### config.mk
export PLATFORM = asap7
export DESIGN_NAME = branch_cond_unit
export DESIGN_NICKNAME = d
export VERILOG_FILES = /design/src/rtl/branch_cond_unit.sv
export SDC_FILE = /design/constraint.sdc
export NUM_CORES = 1
export LEC_CHECK = 0
export ABC_AREA = 0
export CAP_MARGIN = 20
export CELL_PAD_IN_SITES_DETAIL_PLACEMENT = 0
export CELL_PAD_IN_SITES_GLOBAL_PLACEMENT = 1
export CORE_MARGIN = 1
export CORE_UTILIZATION = 50
export CORNER = BC
export CTS_BUF_LIST = BUFx16f_ASAP7_75t_R
export DETAILED_ROUTE_END_ITERATION = 8
export DONT_BUFFER_PORTS = 1
export PLACE_DENSITY = 0.94
export SYNTH_ARGS = -nofsm -noshare
export SYNTH_HDL_FRONTEND = slang
export SYNTH_SLANG_ARGS = --single-unit
### constraint.sdc
# times in ps, capacitances in fF
create_clock -name clk -period 350 [get_ports clk]
set_clock_uncertainty 15 [all_clocks]
set_input_delay 17.5 -clock clk [delete_from_list [all_inputs] [get_ports clk]]
set_output_delay 17.5 -clock clk [all_outputs]
set_load 1 [all_outputs]
### src/rtl/branch_cond_unit.sv
// branch_cond_unit
//   Resolves conditional branches against the architectural {N,Z,C,V} flag
//   register written by ALU compares, computes the next PC and hands the
//   result to fetch through a registered valid/ready output.
//
// Ports
//   clk, rst_n            clock (rising edge), async active-low reset
//   flag_we, n/z/c/v_in   ALU compare flags and their capture strobe
//   br_valid/br_ready     branch request handshake
//   br_cond/pc/offset     condition code, branch PC, signed byte offset
//   res_valid/res_ready   result handshake towards fetch
//   res_taken/target      resolved direction and next PC
//   res_illegal           condition code 1000-1111
//   flush                 pipeline flush (drops result, blocks acceptance)
//   flags_q               registered {N,Z,C,V}
//   taken_cnt             saturating count of accepted taken branches
module branch_cond_unit #(
   parameter int AW    = 32,
   parameter int CNT_W = 16
) (
   input  logic             clk,
   input  logic             rst_n,
   input  logic             flag_we,
   input  logic             z_in,
   input  logic             n_in,
   input  logic             c_in,
   input  logic             v_in,
   input  logic             br_valid,
   output logic             br_ready,
   input  logic [3:0]       br_cond,
   input  logic [AW-1:0]    br_pc,
   input  logic [AW-1:0]    br_offset,
   output logic             res_valid,
   input  logic             res_ready,
   output logic             res_taken,
   output logic [AW-1:0]    res_target,
   output logic             res_illegal,
   input  logic             flush,
   output logic [3:0]       flags_q,
   output logic [CNT_W-1:0] taken_cnt
);

   typedef enum logic [1:0] {IDLE, WAIT_FLAGS, FULL} state_t;

   state_t           r_state, w_next;
   logic [3:0]       r_flags;
   logic             r_flags_vld;
   logic             r_taken, r_illegal;
   logic [AW-1:0]    r_target;
   logic [CNT_W-1:0] r_cnt;

   logic [3:0]       w_flags_in, w_flags;
   logic             w_n, w_z, w_c, w_v;
   logic             w_taken, w_illegal;
   logic             w_no_flags, w_can_eval, w_accept;
   logic [AW-1:0]    w_target;

   assign w_flags_in = {n_in, z_in, c_in, v_in};
   // A compare in the same cycle is forwarded so the branch need not wait.
   assign w_flags    = flag_we ? w_flags_in : r_flags;
   assign {w_n, w_z, w_c, w_v} = w_flags;

   always_comb begin
      w_taken   = 1'b0;
      w_illegal = 1'b0;
      case (br_cond)
         4'b0000: w_taken = w_z;
         4'b0001: w_taken = !w_z;
         4'b0010: w_taken = w_n ^ w_v;
         4'b0011: w_taken = !(w_n ^ w_v);
         4'b0100: w_taken = !w_c;
         4'b0101: w_taken = w_c;
         4'b0110: w_taken = 1'b1;
         4'b0111: w_taken = 1'b0;
         default: w_illegal = 1'b1;
      endcase
   end

   assign w_target = w_taken ? (br_pc + br_offset) : (br_pc + AW'(4));

   // AL, NV and illegal codes resolve without looking at the flags.
   assign w_no_flags = (br_cond == 4'b0110) || (br_cond == 4'b0111) || br_cond[3];
   assign w_can_eval = r_flags_vld || flag_we || w_no_flags;

   always_comb begin
      w_next   = r_state;
      br_ready = 1'b0;
      if (flush) begin
         w_next = IDLE;
      end else begin
         case (r_state)
            IDLE: begin
               br_ready = w_can_eval;
               if (br_valid) w_next = w_can_eval ? FULL : WAIT_FLAGS;
            end
            WAIT_FLAGS: begin
               br_ready = flag_we;
               if (!br_valid)    w_next = IDLE;
               else if (flag_we) w_next = FULL;
            end
            FULL: begin
               // Slot frees when fetch takes the result, so a new request
               // can be accepted in the same cycle. A flag-dependent request
               // that still has no flags parks in WAIT_FLAGS instead.
               if (res_ready) begin
                  br_ready = w_can_eval;
                  if (!br_valid)        w_next = IDLE;
                  else if (!w_can_eval) w_next = WAIT_FLAGS;
               end
            end
            default: w_next = IDLE;
         endcase
      end
   end

   assign w_accept = br_valid && br_ready;

   always_ff @(posedge clk or negedge rst_n) begin
      if (!rst_n) begin
         r_state     <= IDLE;
         r_flags     <= '0;
         r_flags_vld <= 1'b0;
         r_taken     <= 1'b0;
         r_illegal   <= 1'b0;
         r_target    <= '0;
         r_cnt       <= '0;
      end else begin
         r_state <= w_next;
         if (flag_we) begin
            r_flags     <= w_flags_in;
            r_flags_vld <= 1'b1;
         end
         if (w_accept) begin
            r_taken   <= w_taken;
            r_illegal <= w_illegal;
            r_target  <= w_target;
            if (w_taken && (r_cnt != '1)) r_cnt <= r_cnt + CNT_W'(1);
         end
      end
   end

   assign res_valid   = (r_state == FULL);
   assign res_taken   = r_taken;
   assign res_illegal = r_illegal;
   assign res_target  = r_target;
   assign flags_q     = r_flags;
   assign taken_cnt   = r_cnt;

endmodule

### asap7_excerpts/config.mk
# From asap7/config.mk (excerpt)
# A value set with ?= is a default, which the design's own settings replace.
export DONT_USE_CELLS          = *x1p*_ASAP7* *xp*_ASAP7*
export DONT_USE_CELLS          += SDF* ICG*
export PLACE_DENSITY ?= 0.60
export MIN_ROUTING_LAYER       ?= M2
export MIN_CLK_ROUTING_LAYER   ?= M4
export MAX_ROUTING_LAYER       ?= M7
### asap7_excerpts/tech.lef
# From asap7/lef/asap7_tech_1x_201209.lef (excerpt)
LAYER M2
  TYPE ROUTING ;
  DIRECTION HORIZONTAL ;
  WIDTH 0.018 ;
  PITCH 0.045 0.036 ;
END M2
LAYER M3
  TYPE ROUTING ;
  DIRECTION VERTICAL ;
  PITCH 0.036 ;
  WIDTH 0.018 ;
END M3
LAYER M4
  TYPE ROUTING ;
  DIRECTION HORIZONTAL ;
  PITCH 0.048 ;
  WIDTH 0.024 ;
END M4
LAYER M5
  TYPE ROUTING ;
  DIRECTION VERTICAL ;
  PITCH 0.048 ;
  WIDTH 0.024 ;
END M5
LAYER M6
  TYPE ROUTING ;
  DIRECTION HORIZONTAL ;
  PITCH 0.064 ;
  WIDTH 0.032 ;
END M6
LAYER M7
  TYPE ROUTING ;
  DIRECTION VERTICAL ;
  PITCH 0.064 ;
  WIDTH 0.032 ;
  TYPE ROUTING ;
  DIRECTION VERTICAL ;
END M7
# From asap7/lef/asap7sc7p5t_28_R_1x_220121a.lef (excerpt)
SITE asap7sc7p5t
  CLASS CORE ;
  SIZE 0.054 BY 0.270 ;
END asap7sc7p5t
### asap7_excerpts/setRC.tcl
# From asap7/setRC.tcl (excerpt)
# kohm/um and fF/um, for estimates until the routed wires are extracted.
set_layer_rc -layer M2 -resistance 4.62311E-02 -capacitance 1.84542E-01
set_layer_rc -layer M3 -resistance 3.63251E-02 -capacitance 1.53955E-01
set_layer_rc -layer M4 -resistance 2.03083E-02 -capacitance 1.89434E-01
set_layer_rc -layer M5 -resistance 1.93005E-02 -capacitance 1.71593E-01
set_layer_rc -layer M6 -resistance 1.18619E-02 -capacitance 1.76146E-01
set_layer_rc -layer M7 -resistance 1.25311E-02 -capacitance 1.47030E-01
set_wire_rc -signal -resistance 3.23151E-02 -capacitance 1.73323E-01
set_wire_rc -clock -resistance 5.13971E-02 -capacitance 1.44549E-01
### asap7_excerpts/cells.lib
/* Parts of the Liberty data used for synthesis and timing (excerpt, values as in the source).
   Cells: for some kinds of gate, the type with the most total area after synthesis. Some cells of
   the worst setup path after layout are included. Delay tables are given for some arcs of that
   path, cut to the rows and columns near its slews and loads. Of an arc's conditions, only those
   that set its delay on the path are kept. Further tables are examples, with their first few index
   points only. Units and nominal conditions, the same in each file, are given once. Other cells,
   attributes and tables are omitted. */
/* asap7/lib/NLDM/asap7sc7p5t_AO_RVT_FF_nldm_211120.lib.gz */
library (asap7sc7p5t_AO_RVT_FF_nldm_211120) {
  delay_model : table_lookup;
  capacitive_load_unit (1,ff);
  leakage_power_unit : "1pW";
  time_unit : "1ps";
  voltage_unit : "1V";
  nom_temperature : 0;
  nom_voltage : 0.77;
  operating_conditions (PVT_0P77V_0C) {
    process : 1;
    temperature : 0;
    voltage : 0.77;
  }
  lu_table_template (delay_template_7x7_x1) {
    variable_1 : input_net_transition;
    variable_2 : total_output_net_capacitance;
  }
  cell (AO21x1_ASAP7_75t_R) {
    area : 0.08748;
    leakage_power () {
      value : 82.0151;
    }
    pin (Y) {
      direction : output;
      function : "(A1 * A2) + (B)";
      max_capacitance : 46.08;
      timing () {
        related_pin : "A2";
        timing_sense : positive_unate;
        timing_type : combinational;
        cell_rise (delay_template_7x7_x1) {
          index_1 ("5, 10");
          index_2 ("0.72, 1.44");
          values ( \
            "12.3905, 14.6609", \
            "13.773, 16.0403" \
          );
        }
      }
    }
    pin (A1) {
      direction : input;
      capacitance : 0.620008;
    }
    pin (A2) {
      direction : input;
      capacitance : 0.634173;
    }
    pin (B) {
      direction : input;
      capacitance : 0.634463;
    }
  }
}
/* asap7/lib/NLDM/asap7sc7p5t_INVBUF_RVT_FF_nldm_220122.lib.gz */
library (asap7sc7p5t_INVBUF_RVT_FF_nldm_211120) {
  lu_table_template (delay_template_7x7_x1) {
    variable_1 : input_net_transition;
    variable_2 : total_output_net_capacitance;
  }
  cell (BUFx6f_ASAP7_75t_R) {
    area : 0.1458;
    pin (Y) {
      direction : output;
      function : "A";
      max_capacitance : 184.32;
      timing () {
        related_pin : "A";
        timing_sense : positive_unate;
        timing_type : combinational;
        cell_rise (delay_template_7x7_x1) {
          index_1 ("10, 20, 40");
          index_2 ("11.52, 23.04, 46.08, 92.16");
          values ( \
            "17.3573, 22.7503, 33.1754, 54.0266", \
            "19.9247, 25.3504, 35.7968, 56.5456", \
            "23.5191, 28.9429, 39.4394, 60.216" \
          );
        }
      }
    }
    pin (A) {
      direction : input;
      capacitance : 1.33316;
    }
  }
}
/* asap7/lib/NLDM/asap7sc7p5t_OA_RVT_FF_nldm_211120.lib.gz */
library (asap7sc7p5t_OA_RVT_FF_nldm_211120) {
  lu_table_template (delay_template_7x7_x1) {
    variable_1 : input_net_transition;
    variable_2 : total_output_net_capacitance;
  }
  cell (OA31x2_ASAP7_75t_R) {
    area : 0.2187;
    pin (Y) {
      direction : output;
      function : "(A1 * B1) + (A2 * B1) + (A3 * B1)";
      max_capacitance : 92.16;
      timing () {
        related_pin : "A3";
        timing_sense : positive_unate;
        timing_type : combinational;
        cell_fall (delay_template_7x7_x1) {
          index_1 ("5, 10");
          index_2 ("1.44, 2.88, 5.76");
          values ( \
            "16.5854, 19.1138, 23.292", \
            "17.837, 20.3607, 24.5489" \
          );
        }
      }
    }
    pin (A1) {
      direction : input;
      capacitance : 0.976859;
    }
    pin (A2) {
      direction : input;
      capacitance : 0.981166;
    }
    pin (A3) {
      direction : input;
      capacitance : 1.15869;
    }
    pin (B1) {
      direction : input;
      capacitance : 0.556164;
    }
  }
}
/* asap7/lib/NLDM/asap7sc7p5t_SIMPLE_RVT_FF_nldm_211120.lib.gz */
library (asap7sc7p5t_SIMPLE_RVT_FF_nldm_250407) {
  lu_table_template (delay_template_7x7) {
    variable_1 : input_net_transition;
    variable_2 : total_output_net_capacitance;
  }
  power_lut_template (power_template_7x7) {
    variable_1 : input_transition_time;
    variable_2 : total_output_net_capacitance;
  }
  cell (AND5x1_ASAP7_75t_R) {
    area : 0.11664;
    pin (Y) {
      direction : output;
      function : "(A * B * C * D * E)";
      max_capacitance : 368.64;
      timing () {
        related_pin : "C";
        timing_sense : positive_unate;
        timing_type : combinational;
        cell_rise (delay_template_7x7) {
          index_1 ("40, 80");
          index_2 ("5.76, 11.52");
          values ( \
            "47.2935, 63.2605", \
            "51.4765, 67.6837" \
          );
        }
      }
    }
    pin (A) {
      direction : input;
      capacitance : 0.565781;
    }
    pin (B) {
      direction : input;
      capacitance : 0.521039;
    }
    pin (C) {
      direction : input;
      capacitance : 0.519626;
    }
    pin (D) {
      direction : input;
      capacitance : 0.519304;
    }
    pin (E) {
      direction : input;
      capacitance : 0.560405;
    }
  }
  cell (XNOR2x2_ASAP7_75t_R) {
    area : 0.16038;
    pin (Y) {
      direction : output;
      function : "(A * B) + (!A * !B)";
      max_capacitance : 92.16;
      timing () {
        related_pin : "A";
        timing_sense : negative_unate;
        timing_type : combinational;
        when : "!B";
        cell_fall (delay_template_7x7) {
          index_1 ("10, 20, 40, 80");
          index_2 ("1.44, 2.88");
          values ( \
            "25.8455, 28.4222", \
            "28.2334, 30.7988", \
            "31.4746, 34.0404", \
            "35.9253, 38.4857" \
          );
        }
      }
    }
    pin (A) {
      direction : input;
      capacitance : 1.08224;
    }
    pin (B) {
      direction : input;
      capacitance : 1.01434;
    }
  }
  cell (XOR2x2_ASAP7_75t_R) {
    area : 0.16038;
    cell_leakage_power : 157.72;
    leakage_power () {
      value : 157.72;
    }
    pin (Y) {
      direction : output;
      function : "(A * !B) + (!A * B)";
      max_capacitance : 92.16;
      internal_power () {
        related_pin : "B";
        rise_power (power_template_7x7) {
          index_1 ("5, 10, 20");
          index_2 ("1.44, 2.88");
          values ( \
            "1.3127, 1.32641", \
            "1.30027, 1.31675", \
            "1.29323, 1.30869" \
          );
        }
      }
    }
    pin (A) {
      direction : input;
      capacitance : 0.995826;
    }
    pin (B) {
      direction : input;
      capacitance : 1.08174;
    }
  }
}
/* asap7/lib/NLDM/asap7sc7p5t_SEQ_RVT_FF_nldm_220123.lib */
library (asap7sc7p5t_SEQ_RVT_FF_nldm_220123) {
  lu_table_template (delay_template_7x7) {
    variable_1 : input_net_transition;
    variable_2 : total_output_net_capacitance;
  }
  power_lut_template (passive_power_template_7x1) {
    variable_1 : input_transition_time;
  }
  cell (DFFASRHQNx1_ASAP7_75t_R) {
    area : 0.37908;
    leakage_power () {
      value : 190.671;
    }
    pin (QN) {
      direction : output;
      function : "IQN";
      max_capacitance : 46.08;
      timing () {
        related_pin : "CLK";
        timing_sense : non_unate;
        timing_type : rising_edge;
        cell_rise (delay_template_7x7) {
          index_1 ("5, 10");
          index_2 ("0.72, 1.44, 2.88");
          values ( \
            "36.9439, 40.4758, 46.3054", \
            "38.459, 42.001, 47.8334" \
          );
        }
      }
    }
    pin (CLK) {
      direction : input;
      capacitance : 0.503152;
      internal_power () {
        when : "(!D * !RESETN * !SETN * !QN)";
        rise_power (passive_power_template_7x1) {
          index_1 ("5, 10");
          values ( \
            "0.3345, 0.32966" \
          );
        }
      }
    }
    pin (D) {
      direction : input;
      capacitance : 0.623429;
    }
    pin (RESETN) {
      direction : input;
      capacitance : 0.802909;
    }
    pin (SETN) {
      direction : input;
      capacitance : 1.16446;
    }
    ff (IQN,IQNN) {
      clear : "!SETN";
      clocked_on : "CLK";
      next_state : "!D";
      preset : "!RESETN";
    }
  }
}
* Word-level counts from Yosys, hierarchy flattened
Index checks and enable logic that the tools add are counted.
W data, S select, Z words.
** Storage, ports and cells
- Bits in registers :: 57
- Bits of input ports :: 78
- Output and inout port bits :: 56
- Logic and storage cells :: 55
** Cells by class
- $add $sub $neg :: 3
- Equality and inequality tests :: 14
- Mux-type cells :: 16
- Bitwise operators :: 1
- Reductions and logical operators :: 14
** Operators with widths (number)
- $add A32 B3 Y32 const B :: 1
- $add A32 B32 Y32 :: 1
- $mux W32 :: 1
- $add A16 B1 Y16 const B :: 1
- $eq A4 B3 Y1 const B :: 4
- $mux W2 :: 8
- $ne A16 B16 Y1 const B :: 1
- $eq A4 B2 Y1 const B :: 2
- $ne A4 B4 Y1 const B :: 2
- $reduce_or A8 Y1 :: 1
- $pmux W1 S7 :: 1
- $pmux W2 S3 :: 1
- $eq A4 B1 Y1 const B :: 1
- $logic_not A4 Y1 :: 1
- $logic_or A1 B1 Y1 :: 4
- $mux W4 :: 1
- $reduce_and A4 Y1 :: 1
- $logic_not A1 Y1 :: 3
- $mux W1 :: 3
- $ne A3 B1 Y1 const B :: 1
- $ne A3 B3 Y1 const B :: 1
- $pmux W1 S3 :: 1
- $eq A2 B1 Y1 const B :: 1
- $eq A2 B2 Y1 const B :: 1
- 4 further kinds :: 5

* Longest topological paths before layout
- Depth after elaboration :: 9
- Gate-level depth with buffers :: 11
- Depth with buffers taken out :: 11

* Worst setup path before layout
No wires, ideal clock.
- Kind :: input-to-reg
- From :: in br_pc[3]
- To :: reg r_target[26] (netlist: res_target[26])
- Setup time :: 14.8 ps
- Arrival time :: 251.2 ps
- Required time :: 320.2 ps
- Path slack :: 69.0 ps
- Stages :: 10
- Buffers on the path :: 1
- Cell sequence :: BUFx6f > AND5x2 > AND5x2 > AND3x2 > AND5x2 > AND5x2 > XOR2x1 > AO21x2 > OA22x2 > AND3x2
** Between the ends
- Longest elaborated chain between the ends :: 2
- Elaborated cells between the ends (all ways) :: 3
- Classes of those cells :: 2 x add/sub; 1 x mux
** Ends and longest elaborated chain
- start, declared :: line 31 : input logic [AW-1:0] br_pc,
- $add A32 B3 Y32 or $add A32 B32 Y32 (tied branches) :: line 79 : assign w_target = w_taken ? (br_pc + br_offset) : (br_pc + AW'(4));
- $mux W32 (*) :: line 79
- end signal, assigned :: line 136 : r_target <= w_target;
- end, declared :: line 49 : logic [AW-1:0] r_target;
Mark *: on every way between the ends. The rest lies on a longest branch, timed or not.
A chain may end at the register's enable or synchronous reset.

* Worst setup path after layout
- From :: reg r_flags[3] (netlist: flags_q[3])
- To :: reg r_target[19] (netlist: res_target[19])
** Between the ends
- Longest elaborated chain between the ends :: 5
** Ends and longest elaborated chain
- start, declared :: line 46 : logic [3:0] r_flags;
- start signal, assigned :: line 130 : r_flags <= w_flags_in;
- $mux W4 (*)
- $xor A1 B1 Y1 (*) :: line 69, 70
- $logic_not A1 Y1 :: line 70 : 4'b0011: w_taken = !(w_n ^ w_v);
- $pmux W1 S7 (*) :: line 66 : case (br_cond)
- $mux W32 (*) :: line 79
Marked as above.

* The excerpt's cells in the synthesized netlist
** Instances and area
- DFFASRHQNx1 :: number 57, total area 21.608 um2
- XOR2x2 :: number 56, total area 8.981 um2
- AO21x1 :: number 88, total area 7.698 um2
- XNOR2x2 :: number 36, total area 5.774 um2
- BUFx6f :: number 8, total area 1.166 um2
- AND5x1 :: number 4, total area 0.467 um2
- OA31x2 :: number 1, total area 0.219 um2
- other types (36) :: number 419, total area 39.453 um2
- total :: number 669, total area 85.366 um2

* Slew, load and delay along the final worst setup path
Loads are pin plus wire capacitance. Wire resistance can move a delay away from a plain table lookup.
** Launch
- Kind :: reg-to-reg
- Launch clock arrival :: 37.4 ps
** Arc by arc
- DFFASRHQNx1 :: arc CLK -> QN, edge in and out rise -> rise, wire delay to the input 0.0 ps, input transition 7.4 ps, load capacitance 1.89 fF, arc delay 43.0 ps
- XNOR2x2 :: arc A -> Y, edge in and out rise -> fall, wire delay to the input 0.1 ps, input transition 21.5 ps, load capacitance 0.64 fF, arc delay 27.0 ps
- AND2x2 :: arc B -> Y, edge in and out fall -> fall, wire delay to the input 0.0 ps, input transition 6.6 ps, load capacitance 1.21 fF, arc delay 14.1 ps
- OA31x2 :: arc A3 -> Y, edge in and out fall -> fall, wire delay to the input 0.1 ps, input transition 7.2 ps, load capacitance 1.86 fF, arc delay 17.8 ps
- OA211x2 :: arc A2 -> Y, edge in and out fall -> fall, wire delay to the input 0.2 ps, input transition 10.9 ps, load capacitance 2.12 fF, arc delay 25.1 ps
- OAI21x1 :: arc A1 -> Y, edge in and out fall -> rise, wire delay to the input 0.2 ps, input transition 13.0 ps, load capacitance 4.07 fF, arc delay 18.6 ps
- BUFx6f :: arc A -> Y, edge in and out rise -> rise, wire delay to the input 0.4 ps, input transition 31.6 ps, load capacitance 31.54 fF, arc delay 26.5 ps
- AND5x1 :: arc C -> Y, edge in and out rise -> rise, wire delay to the input 7.4 ps, input transition 45.3 ps, load capacitance 0.90 fF, arc delay 34.3 ps
- AO21x1 :: arc B -> Y, edge in and out rise -> rise, wire delay to the input 0.1 ps, input transition 13.7 ps, load capacitance 1.16 fF, arc delay 13.9 ps
- XOR2x2 :: arc B -> Y, edge in and out rise -> rise, wire delay to the input 0.1 ps, input transition 11.3 ps, load capacitance 0.67 fF, arc delay 24.4 ps
- BUFx2 :: arc A -> Y, edge in and out rise -> rise, wire delay to the input 0.1 ps, input transition 6.7 ps, load capacitance 0.70 fF, arc delay 12.1 ps
- AO21x1 :: arc A2 -> Y, edge in and out rise -> rise, wire delay to the input 0.1 ps, input transition 5.4 ps, load capacitance 0.80 fF, arc delay 12.7 ps
** End of the path
- Arrival time :: 315.6 ps
- Required time :: 356.2 ps
- Path slack :: 40.6 ps

==> reports/metrics.yaml <==
setup_path:
  critPathRequiredTime_ps: 356
  criticalPathCategory: "flip-flop to flip-flop"
  max_stage_delay_ps: 43
  crit_fanout: 38
  critPathArrivalTime_ps: 316
  slowest_stage: "DFFASRHQNx1"
  r2r-end: "res_target[19]"
  rr_worst_depth: 11
  cp_cell_sequence: "XNOR2x2 -> AND2x2 -> OA31x2 -> OA211x2 -> OAI21x1 -> BUFx6f -> AND5x1 -> AO21x1 -> XOR2x2 -> BUFx2 -> AO21x1"
  cpMostUsedCell: "AO21x1"
  reg2reg_from: "flags_q[3]"
  reg2reg_slack_ps: 41
  critPathCaptureType: "flip-flop"
  start_kind: "flip-flop"
detailed_routing:
  drt-wirelength-per-cell_um: 2.17
  via_count: 6550
  wl_um: 1910
  avgViaCountPerCell: 7.47
  ant_nets: 0
  drc: 0
  firstDrtPassIters: 4
  dr.first_iter.drc_count: 191
grt:
  grt_pass1_vias: 6070
  grt_usage_pct: 10.1
  grt_overflow: 0
  grt_max_degree: 58
  grt_pass1_wl_um: 2990
logic_synthesis:
  syn_area_um2: 85.4
  ys_seq_elements: 57
  ys.flop_type: "DFFASRHQNx1"
  ys_warn_count: 1
  synth.most_common_cell: "AO21x1"
  async_reset_ff_share_pct: 100
  ys_types: 43
  synth.area.top_cells: "DFFASRHQNx1 25%, XOR2x2 11%, AO21x1 9.0%"
  synthCells: 669
  yosysTopAreaCell: "DFFASRHQNx1"
  synth.yosys.seq_area_share_pct: 25.3
  synth_common_cells: "88 x AO21x1, 71 x AND2x2, 70 x INVx1"
  avgSynthCellArea_um2: 0.128
  synth_top_area_share_pct: 25.3
timing:
  tightestPinTransition_ps: 195
  grt_setup_unrepaired: "no"
  drv_slew: 0
  max_slew_margin_pct: 39.2
  period_needed_ps: 309
  worst_hold_slack_ps: -1.08
  finalCritPeriodShare_pct: 88.4
  hold_viol_final: 2
  fmax_ghz: 3.23
  tns_ps: 0
  setup_violations: 0
floorplanning:
  ios: 134
  fp.dieArea_um2: 227
  start_util_pct: 50.6
  die_h_um: 15.1
  die_x_um: 15.1
  row_count: 48
  coreArea_um2: 169
placement:
  placed_cells_incl_taps: 790
  place_congestion: 0.592
  io_buffers: 0
  place_hpwl_um: 1480
clock_tree:
  ctsResizeCount: 0
  clock_latency_ps: 37
  cts-buffers-inserted: 9
  cts_max_level: 3
  cts_root_buffer: "BUFx16f"
  cts.path.max_buffers: 2
  cts.sink_count: 57
  cts_tree: "built"
  clk_pin_slew_ps: 7
finish:
  layout.nets: 855
  drive_gt1_share_pct: 44.7
  areaGrowthSynthToFinish_pct: 12.6
  layout.cells.non_filler: 877
  antenna_cells: 0
  n_fill_cell: 880
pwr:
  power.density_nw_per_um2: 10500
  p_clk_share_pct: 35.2
  ir_drop_mv: 4.54
  power_leakage_nw: 59.8
  p_seq_share_pct: 28.1
  power.switching_mw: 0.309
  p_int_mw: 0.698
  p_comb_share_pct: 36.7
  switching_share_pct: 30.7
job:
  maxCapViolations: 0
hold_path:
  holdCritPathClass: "primary input to asynchronous set/reset pin"
outcome:
  violations: "hold timing"
  status: "finished with violations"
[critical path, delay by kind of cell, from the launching register on]
family,cells,cell delay [ps]
compound gates,5,88
xor+xnor,2,51
buf+inv,2,39
flops,1,43
simple gates,2,48
[cell usage in the layout, fill, tap and decap left out, drive strengths merged, types with 4 or more instances in the layout]
cell | netlist | final
AO21 | 89 | 89
BUF | 34 | 83
INV | 70 | 77
AND2 | 71 | 71
DFFASRHQN | 57 | 57
TIEHI | 1 | 57
XOR2 | 57 | 57
AND3 | 39 | 39
XNOR2 | 36 | 36
MAJ | 29 | 29
AND4 | 20 | 20
NOR2 | 18 | 18
OA211 | 18 | 18
OR3 | 17 | 17
OR2 | 16 | 16
OA21 | 15 | 15
NAND2 | 14 | 14
AOI21 | 11 | 11
OAI21 | 9 | 9
OR4 | 8 | 8
AND5 | 8 | 8
AO221 | 7 | 7
AOI211 | 5 | 5
AO32 | 4 | 4
[logic make-up (layout without fill, tap and decap cells)]
kind of cell | after synthesis | after routing | share of synthesized area, %
xor gates and xnor gates | 93 | 93 | 17.5
and+or+nand+nor | 218 | 218 | 24.6
other | 1 | 57 | 0.0512
buffers and inverters | 104 | 160 | 7.38
DFF | 57 | 57 | 25.3
adders and majority gates | 30 | 30 | 4.70
AOI/OAI and AO/OA | 166 | 166 | 20.4
[layout make-up]
class                   count  area [um^2]  share of cell area, %
multi-input cells         507         57.4                   59.7
flip-flops and latches     57         21.6                   22.5
tie cells                  57         2.49                   2.59
inverters                  70         3.06                   3.18
clock inverters             7        0.379                  0.394
clock buffers               9         2.89                   3.00
well taps                  96         2.80                   2.91
repair buffers             74         5.50                   5.72
[metrics by stage]
stage | utilization (%) | cell area, um^2 | hold slack [ps] | worst slack (ps) | power [mW]
floorplan | - | 87.8 | -14.4 | 69.0 | 0.609
global placement | 52.0 | 87.7 | -10.2 | 56.7 | 0.619
detailed placement | 52.0 | 87.7 | -13.0 | 50.6 | 0.623
CTS | 56.9 | 96.0 | 0.0385 | 46.0 | 1.01
global route | 57.0 | 96.1 | 0.222 | 33.5 | 1.04
finish | 57.0 | 96.1 | -1.08 | 40.6 | 1.01
[power groups by stage]
stage / sequential, mW / clock [mW] / combinational [mW]
after CTS: 0.283 / 0.358 / 0.369
after global placement: 0.284 / 0 / 0.335
after floorplan: 0.282 / 0 / 0.327
final: 0.283 / 0.354 / 0.370
after global routing: 0.285 / 0.366 / 0.385
after detailed placement: 0.285 / 0 / 0.338
[worst max path at each step]
stage / start / endpoint / slack (ps) / cells after the start
3_3_place_gp: r_flags_vld / taken_cnt[4] / 57 / 9
2_1_floorplan: br_pc[3] / res_target[26] / 69 / 10
3_5_place_dp: r_state[0] / taken_cnt[4] / 51 / 8
6_report: flags_q[3] / res_target[19] / 41 / 11
4_1_cts: flags_q[3] / res_target[19] / 46 / 11
5_1_grt: flags_q[3] / res_target[19] / 33 / 11
[flip-flops by register name, indices dropped and copies added (netlist names)]
| signal | cells |
|---|---|
| flags_q | 4 |
| res_taken | 1 |
| r_state | 2 |
| r_flags_vld | 1 |
| res_target | 32 |
| taken_cnt | 16 |
| res_illegal | 1 |
[layer usage]
metal / GRT usage, % / wire length [um] / vias to the layer above
M1: - / - / 2456
M2: 22.3 / 647 / 3464
M3: 20.0 / 883 / 558
M4: 4.14 / 299 / 72
M5: 2.66 / 77 / 0
M6: 0 / 0 / 0
M7: 0 / 0 / -
[timing repair]
item	CTS	global route
hold buffers	69	2
endpoints found under the hold margin	90	2
setup buffers	0	0
(Power assumes the default switching activity.)
